### src/rtl/core_sequencer_pkg.sv
// -----------------------------------------------------------------------------
// core_sequencer_pkg
// Shared definitions for the HighRISC multi-cycle instruction sequencer.
//   seq_state_t  : sequencer FSM state encoding (IDLE..DONE)
//   HALT_OP      : opcode that stops the program
//   MEM_LAT_MAX  : largest data-memory latency the 4-bit wait counter can hold
// -----------------------------------------------------------------------------
package core_sequencer_pkg;

    typedef enum logic [2:0] {
        S_IDLE   = 3'd0,
        S_FETCH  = 3'd1,
        S_DECODE = 3'd2,
        S_EXEC   = 3'd3,
        S_MEM    = 3'd4,
        S_WB     = 3'd5,
        S_DONE   = 3'd6
    } seq_state_t;

    localparam logic [2:0] HALT_OP     = 3'b111;
    localparam int         MEM_LAT_MAX = 15;

endpackage

### src/rtl/core_sequencer_perf_counter.sv
// -----------------------------------------------------------------------------
// seq_perf_counter
// Saturating retired-instruction counter. Only instantiated by core_sequencer
// when SEQ_PERF_CNT_EN is defined.
// Parameters:
//   CNTW     counter width
// Ports:
//   Clk      in   core clock, rising edge
//   Reset_n  in   asynchronous active-low reset
//   clr      in   synchronous clear (wins over inc)
//   inc      in   increment by one, holds at all-ones
//   count    out  current count
// -----------------------------------------------------------------------------
module seq_perf_counter #(
    parameter int CNTW = 16
) (
    input  logic            Clk,
    input  logic            Reset_n,
    input  logic            clr,
    input  logic            inc,
    output logic [CNTW-1:0] count
);

    logic [CNTW-1:0] r_count;

    always_ff @(posedge Clk or negedge Reset_n) begin
        if (!Reset_n) begin
            r_count <= '0;
        end else if (clr) begin
            r_count <= '0;
        end else if (inc && (r_count != {CNTW{1'b1}})) begin
            r_count <= r_count + 1'b1;
        end
    end

    assign count = r_count;

endmodule

### src/rtl/core_sequencer.sv
// -----------------------------------------------------------------------------
// core_sequencer
// Multi-cycle instruction sequencer: FETCH, DECODE, EXEC, optional MEM, WB.
// Turns the decoder's Branch/MemRead/MemWrite/RegWrite levels into single-cycle
// enables for PC, IR, register file and data memory; stops on HALT_OP.
//
// Optional feature: define SEQ_PERF_CNT_EN to get a saturating count of retired
// instructions on InstrCount; otherwise InstrCount is tied to zero.
//
// Parameters:
//   opwidth   opcode width
//   MEM_LAT   data-memory access cycles (1..15)
//   CNTW      InstrCount width
// Ports:
//   Clk, Reset_n            clock (rising), async active-low reset
//   Req / Ack               start level in, program-finished out (DONE)
//   op_code                 opcode from instruction register
//   Branch, MemRead,
//   MemWrite, RegWrite      decoder outputs
//   BranchTaken             ALU branch-condition result
//   IREn, PCEn, PCBranch    IR load, PC advance, PC takes branch target
//   RegWE, LoadWE           register-file write, memory data into R15
//   MemRdEn, MemWrEn        data-memory strobes
//   InstrCount              retired instructions
// -----------------------------------------------------------------------------
module core_sequencer
    import core_sequencer_pkg::*;
#(
    parameter int opwidth = 3,
    parameter int MEM_LAT = 2,
    parameter int CNTW    = 16
) (
    input  logic               Clk,
    input  logic               Reset_n,
    input  logic               Req,
    output logic               Ack,
    input  logic [opwidth-1:0] op_code,
    input  logic               Branch,
    input  logic               MemRead,
    input  logic               MemWrite,
    input  logic               RegWrite,
    input  logic               BranchTaken,
    output logic               IREn,
    output logic               PCEn,
    output logic               PCBranch,
    output logic               RegWE,
    output logic               LoadWE,
    output logic               MemRdEn,
    output logic               MemWrEn,
    output logic [CNTW-1:0]    InstrCount
);

    generate
        if (MEM_LAT < 1 || MEM_LAT > MEM_LAT_MAX) begin : g_bad_mem_lat
            $error("core_sequencer: MEM_LAT must be in 1..15");
        end
    endgenerate

    seq_state_t r_state;
    logic [3:0] r_wait;
    logic       w_start;
    logic       w_is_wb;

    // DONE only leaves on a low Req, so a held-high Req cannot restart.
    always_ff @(posedge Clk or negedge Reset_n) begin
        if (!Reset_n) begin
            r_state <= S_IDLE;
            r_wait  <= 4'd0;
        end else begin
            case (r_state)
                S_IDLE:   if (Req) r_state <= S_FETCH;
                S_FETCH:  r_state <= S_DECODE;
                S_DECODE: r_state <= (op_code == opwidth'(HALT_OP)) ? S_DONE : S_EXEC;
                S_EXEC: begin
                    if (MemRead || MemWrite) begin
                        r_state <= S_MEM;
                        r_wait  <= 4'(MEM_LAT - 1);
                    end else begin
                        r_state <= S_WB;
                    end
                end
                S_MEM: begin
                    if (r_wait == 4'd0) r_state <= S_WB;
                    else                r_wait  <= r_wait - 4'd1;
                end
                S_WB:     r_state <= S_FETCH;
                S_DONE:   if (!Req) r_state <= S_IDLE;
                default:  r_state <= S_IDLE;
            endcase
        end
    end

    // Outputs decode from the registered state, so an async reset clears
    // them immediately (including mid-MEM strobes).
    always_comb begin
        Ack      = (r_state == S_DONE);
        IREn     = (r_state == S_FETCH);
        MemRdEn  = (r_state == S_MEM) && MemRead;
        MemWrEn  = (r_state == S_MEM) && MemWrite;
        RegWE    = (r_state == S_WB) && RegWrite;
        LoadWE   = (r_state == S_WB) && MemRead;
        PCEn     = (r_state == S_WB);
        PCBranch = (r_state == S_WB) && Branch && BranchTaken;
    end

    assign w_start = (r_state == S_IDLE) && Req;
    assign w_is_wb = (r_state == S_WB);

`ifdef SEQ_PERF_CNT_EN
    seq_perf_counter #(
        .CNTW (CNTW)
    ) u_perf_cnt (
        .Clk     (Clk),
        .Reset_n (Reset_n),
        .clr     (w_start),
        .inc     (w_is_wb),
        .count   (InstrCount)
    );
`else
    logic w_unused;
    assign w_unused   = w_start ^ w_is_wb;
    assign InstrCount = '0;
`endif

endmodule

### config.mk
export PLATFORM = asap7
export DESIGN_NAME = core_sequencer
export DESIGN_NICKNAME = d
export VERILOG_FILES = /design/src/rtl/core_sequencer_pkg.sv /design/src/rtl/core_sequencer_perf_counter.sv /design/src/rtl/core_sequencer.sv
export SDC_FILE = /design/constraint.sdc
export NUM_CORES = 1
export LEC_CHECK = 0
export ABC_AREA = 1
export BUFFER_PORTS_ARGS = -buffer_cell BUFx2_ASAP7_75t_R
export CORE_ASPECT_RATIO = 1.4
export CORE_MARGIN = 0.5
export CORE_UTILIZATION = 50
export CORNER = BC
export DETAILED_ROUTE_END_ITERATION = 8
export HOLD_SLACK_MARGIN = 6.0
export PLACE_DENSITY = 0.81
export SYNTH_ARGS = -nofsm -noshare
export SYNTH_HDL_FRONTEND = slang
export SYNTH_HIERARCHICAL = 1
export SYNTH_MINIMUM_KEEP_SIZE = 0
export SYNTH_SLANG_ARGS = --single-unit
### constraint.sdc
# times in ps, capacitances in fF
create_clock -name Clk -period 334 [get_ports Clk]
set_input_delay 66.8 -clock Clk [delete_from_list [all_inputs] [get_ports Clk]]
set_output_delay 66.8 -clock Clk [all_outputs]
set_load 0.5 [all_outputs]
==> impl_metrics.toml, run 1 <==
[worst_setup_path]
slowest_stage = "DFFASRHQNx1"
arrival_ps = 184
r2r_start = "r_state[0]$_DFFE_PN0P_"
worst_path_largest_cell_delay_ps = 73
crit_path_end_kind = "output pin"
crit_fanout = 7
path_class = "reg2out"
cp.required_ps = 267
rrSetupSlack_ps = 157
cp-start-kind = "flop"
r2r_end = "r_state[0]$_DFFE_PN0P_"
critical_path.cell_chain = "INVx1 -> AND3x2 -> AND3x1 -> BUFx2"
reg2reg_depth = 5

[routing]
postRouteAntennaNets = 0
routedWlPerCell_um = 1.024
vias = 772
drcViolationCount = 0
wl_um = 168
post_drt_via_cell_ratio = 4.707
drtPass1Iterations = 2
drtIter0Drc = 13

[clock_tree]
worstSkewPairLatency_ps = 27
post-cts-setup-buffers = 0
clkTransAtPathRegs_ps = 11
cts_buffer_depth = 2
htreeDepth = 1
cts-root-buf = "BUFx2"
cts_buffers = 3
cts_hold_buf = 0
cts_tree = "done"
cts_resized = 0
cts.sinks = 7

[die]
pin_count = 35
die_x_um = 5.071
die_height_um = 6.699
core_um2 = 21.58
dieArea_um2 = 33.97
start_util_pct = 53.79
num_rows = 20

[yosys]
ys.flop_type = "DFFASRHQNx1"
synth.area.top_cells = "DFFASRHQNx1, BUFx2, NAND3x1"
ys_ff_latch = 7
synth.distinct_cells = 24
yosysWarnings = 32
synth.avg_cell_area_um2 = 0.1161
synth_area_um2 = 11.61
synthCells = 100
synthArstFlopShare_pct = 100.0
synth.top_cell.area_share_pct = 22.86
yosys.area.top_type = "DFFASRHQNx1"
ys_seq_area_share_pct = 22.86

[timing]
skew_ps = 1.387
relSlewSlack_pct = 75.53
setup_viol = 0
holdWs_ps = 34.44
finalCritPeriodShare_pct = 75.02
hold_violations = 0
worst_slew_pin_slew_ps = 78.32
layout_min_cycle_time_ps = 250.6
max_clock_freq_mhz = 3991
rsz0062_at_grt = "false"
drv_slew = 0
fin_setup_tns_ps = 0

[pwr]
powerDensity_nw_per_um2 = 21870
ir_drop_uv = 7137
switchingPower_uw = 158.8
cellLeakagePower_nw = 6.683
clkPwrFrac_pct = 9.1
swShare_pct = 52.72
internal_power_uw = 142.5
pwr-share-comb_pct = 62.2
p_seq_share_pct = 28.7

[finish]
drive_above_1_share_pct = 29.84
seq_area_um2 = 2.654
n_antenna_cell = 0
area_growth_pct = 18.72
multi_input_area_um2 = 6.488
nNetsFinal = 136
fill_cells = 138

[grt]
track_usage_pct = 7.389
grt_use_m3_pct = 16.42
overflow = 0
grt_use_m2_pct = 14.15
busiest_layer = "M3"
grt_start_max_net_pins = 8
grt_pass1_wl_um = 303
m4_usage_pct = 1.955
first_global_vias = 804

[placement]
routabilityCongestion = 0.4722
place_hpwl_um = 152.4
portBuffers = 18

[hold_path]
hold_class = "in2async"

[job]
maxCapViolCount = 0

[status]
status = "finished clean"
[worst max path at each step]
stage	start	to	slack, ps	cells past startpoint
6_report	r_state[0]$_DFFE_PN0P_	PCBranch	83	4
2_1_floorplan	r_state[0]$_DFFE_PN0P_	PCBranch	154	4
4_1_cts	r_state[0]$_DFFE_PN0P_	PCBranch	84	4
5_1_grt	r_state[0]$_DFFE_PN0P_	PCBranch	78	4
3_5_place_dp	r_state[0]$_DFFE_PN0P_	PCBranch	115	4
3_3_place_gp	r_state[0]$_DFFE_PN0P_	PCBranch	117	4
[through the flow]
step / setup WS (ps) / area, µm² / utilization [%] / cells / power [mW]
global placement: 116.8 / 13.49 / 62.50 / 160 / 0.2719
detailed placement: 115.0 / 13.49 / 62.50 / 160 / 0.2753
floorplan: 154.5 / 12.52 / - / 121 / 0.2641
finish: 83.43 / 13.78 / 63.85 / 164 / 0.3013
global route: 78.47 / 13.78 / 63.85 / 164 / 0.3148
CTS: 84.29 / 13.78 / 63.85 / 164 / 0.3025
[area by class of cell]
type,count,share of cell area (%)
tie cells,23,7.302
repair buffers,18,9.524
inverters,16,6.243
well taps,40,8.466
multi-input cells,56,47.09
clock buffers,4,2.116
flip-flops and latches,7,19.26
[metal layers]
metal,vias to the layer above,wire length [µm]
M6,0,0
M2,377,47
M7,-,0
M5,0,15
M1,313,-
M3,50,94
M4,32,10
[cells by family (layout without fill, tap and decap cells)]
logic type | after synthesis | in the layout | synth area share [%]
and+or+nand+nor | 41 | 41 | 40.95
AOI/OAI and AO/OA | 14 | 14 | 13.57
xor gates and xnor gates | 1 | 1 | 1.382
other | 2 | 23 | 0.7538
buffers and inverters | 35 | 38 | 20.48
DFF | 7 | 7 | 22.86
[worst max-delay path, delay by kind of cell (launching register included)]
family | cells | cell delay, ps
DFF | 1 | 73
buffers and inverters | 2 | 36
and+or+nand+nor | 2 | 47
[power groups by stage]
stage / clock network (mW) / logic (mW) / registers (mW)
3_3_place_gp: 0 / 0.185 / 0.0866
6_report: 0.0275 / 0.187 / 0.0865
4_1_cts: 0.0275 / 0.188 / 0.0867
2_1_floorplan: 0 / 0.201 / 0.0629
3_5_place_dp: 0 / 0.188 / 0.0874
5_1_grt: 0.0290 / 0.198 / 0.0882
[cells in the mapped netlist (2+ instances only)]
master and number:
AOI21x1 5, AO21x1 2, NAND3x1 7, AND3x1 3, NOR2x2 3, NAND3x2 2, NOR2x1 10, INVx2 2
INVx1 12, OAI21x1 7, DFFASRHQNx1 7, NAND2x1 11, BUFx2 16, AND2x2 3
[sequential cells by signal, indices dropped and copies added, names as in the netlist]
signal   cells
r_wait       4
r_state      3
[layout by cell type (no fill, tap or decap), types with 2 or more instances in the layout]
cell type	count
NOR2x2	3
AND2x2	3
TIEHIx1	7
NOR2x1	10
AOI21x1	5
NAND2x1	11
NAND3x1	7
DFFASRHQNx1	7
TIELOx1	16
OAI21x1	7
BUFx2	22
NAND3x2	2
AO21x1	2
AND3x1	3
INVx1	12
INVx2	2
Note: power is estimated with default switching activity, not from simulation.
==> run 2: changes to the inputs <==
--- a/config.mk
+++ b/config.mk
@@ -9,11 +9,11 @@
 export BUFFER_PORTS_ARGS = -buffer_cell BUFx2_ASAP7_75t_R
 export CORE_ASPECT_RATIO = 1.4
 export CORE_MARGIN = 0.5
-export CORE_UTILIZATION = 50
+export CORE_UTILIZATION = 45
 export CORNER = BC
 export DETAILED_ROUTE_END_ITERATION = 8
 export HOLD_SLACK_MARGIN = 6.0
-export PLACE_DENSITY = 0.81
+export PLACE_DENSITY = 0.77
 export SYNTH_ARGS = -nofsm -noshare
 export SYNTH_HDL_FRONTEND = slang
 export SYNTH_HIERARCHICAL = 1
==> constraint.sdc (replaced) <==
# times in ps, capacitances in fF
create_clock -name Clk -period 220 [get_ports Clk]
set_input_delay 44 -clock Clk [delete_from_list [all_inputs] [get_ports Clk]]
set_output_delay 44 -clock Clk [all_outputs]
set_load 0.5 [all_outputs]
==> run 2 against run 1 <==
Effect of this change:
- final cell count is 3.7% higher
- critical path depth stayed put
- combinational power is 66% higher
- via count is 2.7% higher
- register-to-register slack worse by 110 ps
- clock skew is 0.29 ps lower
- first-iteration DRC count is 69% lower
- critical path type unchanged
- largest power group unchanged
==> impl_metrics.toml, run 2 (same netlist as run 1, synthesis figures left out) <==
[status]
status = "finished clean"

[die]
core_um2 = 25.02
die_height_um = 7.009
num_rows = 22
pin_count = 35
start_util_pct = 46.39
die_x_um = 5.292
dieArea_um2 = 37.09

[worst_setup_path]
crit_path_end_kind = "output pin"
crit_fanout = 6
slowest_stage = "DFFASRHQNx1"
cp.required_ps = 176
path_class = "reg2out"
critical_path.cell_chain = "INVx3 -> NAND3x1 -> INVx1 -> BUFx2"
worst_path_largest_cell_delay_ps = 67
arrival_ps = 161
cp-start-kind = "flop"

[finish]
largest_reg_flops = 4
final_common_cell = "BUFx2"
stdcell_area_um2 = 14.07
drive_above_1_share_pct = 30.95
nNetsFinal = 138
largestRegisters = "r_wait x4, r_state x3"
area_growth_pct = 21.23
final_cell_mix = "BUFx2, TIELOx1, INVx1"
n_antenna_cell = 0
top_register = "r_wait"
final_cells = 170

[clock_tree]
htreeDepth = 1
cts_buffers = 3
cts.sinks = 7
clkTransAtPathRegs_ps = 11
cts_tree = "done"
worstSkewPairLatency_ps = 27
post-cts-setup-buffers = 0
cts_buffer_depth = 2
cts_hold_buf = 0
cts_resized = 0
cts-root-buf = "BUFx2"

[placement]
place_inst = 166
portBuffers = 18
place_area_um2 = 13.78
routabilityCongestion = 0.4776
place_hpwl_um = 151.1
pre_cts_slack_ps = 46.00

[routing]
routedWlPerCell_um = 0.9529
drtIter0Drc = 4
wl_um = 162
wl_m2_um = 49
post_drt_via_cell_ratio = 4.665
vias = 793
top_layer = "M5"
drtPass1Iterations = 2
postRouteAntennaNets = 0
wl_m3_um = 89
wl_m4_um = 8
drcViolationCount = 0

[timing]
max_clock_freq_mhz = 4880
relSlewSlack_pct = 79.72
layout_min_cycle_time_ps = 204.9
drv_slew = 0
rsz0062_at_grt = "false"
skew_ps = 1.100
setup_viol = 0
finalCritPeriodShare_pct = 93.14
hold_violations = 0
setup_slack_ps = 15.09
worst_slew_pin_slew_ps = 64.89
fin_setup_tns_ps = 0

[grt]
track_usage_pct = 6.030
overflow = 0
grt_pass1_wl_um = 284
grt_start_max_net_pins = 8
first_global_vias = 803

[hold_path]
hold_class = "in2async"

[pwr]
total_power_uw = 464.7
ir_drop_uv = 9818
powerDensity_nw_per_um2 = 33030
cellLeakagePower_nw = 6.833

[job]
maxCapViolCount = 0
run 2: cell types whose count changed in the layout (fill, tap and decap cells not counted):
| cell | change |
|---|---|
| BUFx3 | +2 |
run 2: power by group:
group          switching (mW)  internal, mW  total [mW]
Clock                  0.0179        0.0239      0.0418
Sequential             0.0388        0.0737       0.113
Combinational           0.185         0.125       0.310
run 2: final cells by class:
cell class / instances / area [µm²]
clock buffer: 4 / 0.2916
fill: 150 / 10.95
inverter: 16 / 0.8602
multi-input combinational: 56 / 6.488
sequential: 7 / 2.654
tap: 44 / 1.283
tie: 23 / 1.006
timing repair buffer: 20 / 1.487
run 2: critical path, delay by kind of cell (launching register included):
family | cells | cell delay [ps]
buf+inv | 3 | 46
flops | 1 | 67
simple gates | 1 | 20
run 2: layer usage:
layer | vias to the layer above | track usage (%)
M1 | 316 | -
M2 | 396 | 10.55
M3 | 47 | 12.85
M4 | 34 | 1.632
M5 | 0 | 4.307
M6 | 0 | 0
M7 | - | 0
run 2: path summary, 6_finish.rpt:
kind / end / depth (start not counted) / slack [ps] / start
hold reg to reg: r_wait[3]$_DFFE_PN0P_ / 1 / 42 / r_wait[3]$_DFFE_PN0P_
hold / removal: r_wait[0]$_DFFE_PN0P_ / 1 / 12 / Reset_n
max in group asynchronous: r_state[2]$_DFFE_PN0P_ / 1 / 197 / Reset_n
setup / recovery: Ack / 4 / 15 / r_state[1]$_DFFE_PN0P_
min in group Clk: r_state[1]$_DFFE_PN0P_ / 2 / 33 / Req
setup reg to reg: r_state[0]$_DFFE_PN0P_ / 5 / 50 / r_state[1]$_DFFE_PN0P_
run 2: through the flow:
| stage | util [%] | hold WS [ps] |
|---|---|---|
| 6_report | 56.24 | 12.01 |
| 5_1_grt | 56.24 | 11.48 |
| 4_1_cts | 56.24 | 11.69 |
| 2_1_floorplan | - | 27.10 |
| 3_5_place_dp | 55.07 | 42.63 |
| 3_3_place_gp | 55.07 | 42.81 |
==> run 3: changes to the inputs <==
--- a/config.mk
+++ b/config.mk
@@ -8,12 +8,13 @@
 export ABC_AREA = 1
 export BUFFER_PORTS_ARGS = -buffer_cell BUFx2_ASAP7_75t_R
 export CORE_ASPECT_RATIO = 1.4
-export CORE_MARGIN = 0.5
+export CORE_MARGIN = 1.2
 export CORE_UTILIZATION = 45
 export CORNER = BC
 export DETAILED_ROUTE_END_ITERATION = 8
 export HOLD_SLACK_MARGIN = 6.0
 export PLACE_DENSITY = 0.77
+export REMOVE_ABC_BUFFERS = 1
 export SYNTH_ARGS = -nofsm -noshare
 export SYNTH_HDL_FRONTEND = slang
 export SYNTH_HIERARCHICAL = 1
==> run 3 against run 2 <==
Effect of this change:
- global-route usage down 1.1 points
- critical path type unchanged
- wire length up 28%
- largest cell class unchanged
- sequential cell count unchanged
- register-to-register slack about the same
- hold slack worse by 0.15 ps
- first-iteration DRC count up 25%
==> impl_metrics.toml, run 3 (same netlist as run 1, synthesis figures left out) <==
[status]
status = "finished clean"

[pwr]
pwr-share-comb_pct = 67.1
ir_drop_uv = 12690
clkPwrFrac_pct = 8.9
cellLeakagePower_nw = 6.833
switchingPower_uw = 243.8
total_power_uw = 466.6
internal_power_uw = 222.8
p_seq_share_pct = 24.0
swShare_pct = 52.25
powerDensity_nw_per_um2 = 33300

[clock_tree]
cts-root-buf = "BUFx2"
cts.sinks = 7
cts_tree = "done"
post-cts-setup-buffers = 0
clkTransAtPathRegs_ps = 11
cts_buffers = 3
htreeDepth = 1
worstSkewPairLatency_ps = 27
cts_hold_buf = 0
cts_buffer_depth = 2
cts_resized = 0

[routing]
vias = 789
drcViolationCount = 0
postRouteAntennaNets = 0
post_drt_via_cell_ratio = 4.696
drtPass1Iterations = 2
drtIter0Drc = 5
wl_um = 207
routedWlPerCell_um = 1.232

[placement]
place_hpwl_um = 189.6
portBuffers = 18
routabilityCongestion = 0.4530
place_area_um2 = 13.72

[finish]
largest_reg_flops = 4
nNetsFinal = 138
fill_cells = 152
largestRegisters = "r_wait x4, r_state x3"
area_growth_pct = 20.73
stdcell_area_um2 = 14.01
final_common_cell = "BUFx2"
n_antenna_cell = 0
drive_above_1_share_pct = 30.95
final_cell_mix = "BUFx2, TIELOx1, INVx1"
top_register = "r_wait"

[die]
core_um2 = 23.88
die_x_um = 6.692
start_util_pct = 48.60
die_height_um = 8.409
num_rows = 21
pin_count = 35
dieArea_um2 = 56.27

[timing]
setup_viol = 0
finalCritPeriodShare_pct = 93.64
skew_ps = 1.578
drv_slew = 0
layout_min_cycle_time_ps = 206.0
max_clock_freq_mhz = 4854
relSlewSlack_pct = 79.54
hold_violations = 0
fin_setup_tns_ps = 0
worst_slew_pin_slew_ps = 65.47
rsz0062_at_grt = "false"

[grt]
grt_start_max_net_pins = 8
first_global_vias = 820
track_usage_pct = 4.940
overflow = 0
grt_pass1_wl_um = 342

[worst_setup_path]
reg2reg_depth = 5
crit_fanout = 6
crit_path_end_kind = "output pin"
cp-start-kind = "flop"
arrival_ps = 162
rrSetupSlack_ps = 49
cp.required_ps = 176
path_class = "reg2out"

[job]
maxCapViolCount = 0

[hold_path]
hold_class = "in2async"
## run 3: cell counts in the layout (fill, tap and decap cells not counted)
No cell type changed its count.
## run 3: path summary, 6_finish.rpt
| check | startpoint | endpoint |
|---|---|---|
| hold / removal | Reset_n | r_state[0]$_DFFE_PN0P_ |
| setup / recovery | r_state[1]$_DFFE_PN0P_ | Ack |
| hold reg to reg | r_wait[3]$_DFFE_PN0P_ | r_wait[3]$_DFFE_PN0P_ |
| max in group asynchronous | Reset_n | r_wait[2]$_DFFE_PN0P_ |
| min in group Clk | Req | r_state[1]$_DFFE_PN0P_ |
| setup reg to reg | r_state[1]$_DFFE_PN0P_ | r_state[0]$_DFFE_PN0P_ |
## run 3: power by group through the flow
stage	logic, mW	registers (mW)	clock network (mW)
floorplan	0.248	0.128	0
global route	0.329	0.115	0.0438
detailed placement	0.314	0.113	0
CTS	0.315	0.112	0.0419
finish	0.313	0.112	0.0416
global placement	0.310	0.112	0
## run 3: worst max-delay path: stages (launching register included)
cell and delay (ps):
DFFASRHQNx1 67, INVx3 21, NAND3x1 20, INVx1 11
BUFx2 15
## run 3: cell type report
cell class / count / area (µm²) / share of cell area [%]
clock buffers: 4 / 0.2916 / 2.081
tie cells: 23 / 1.006 / 7.180
well taps: 42 / 1.225 / 8.741
repair buffers: 20 / 1.487 / 10.61
flip-flops and latches: 7 / 2.654 / 18.94
multi-input cells: 56 / 6.488 / 46.31
inverters: 16 / 0.8602 / 6.139
## run 3: metal layers
layer	share of wire, %	vias to the layer above	wire length (µm)	track usage (%)
M1	-	316	-	-
M3	55	56	113	11.23
M7	0	-	0	0
M2	26	385	54	7.824
M6	0	0	0	0
M5	12	0	25	3.541
M4	6.3	32	13	1.388
## run 3: through the flow
step	std cells	utilization (%)	hold WS [ps]	setup WS (ps)
after floorplan	102	-	27.10	42.48
after global placement	164	57.45	42.93	47.30
after detailed placement	164	57.45	43.99	44.20
after CTS	168	58.67	11.76	13.78
after global routing	168	58.67	11.36	8.131
final	168	58.67	11.86	13.99
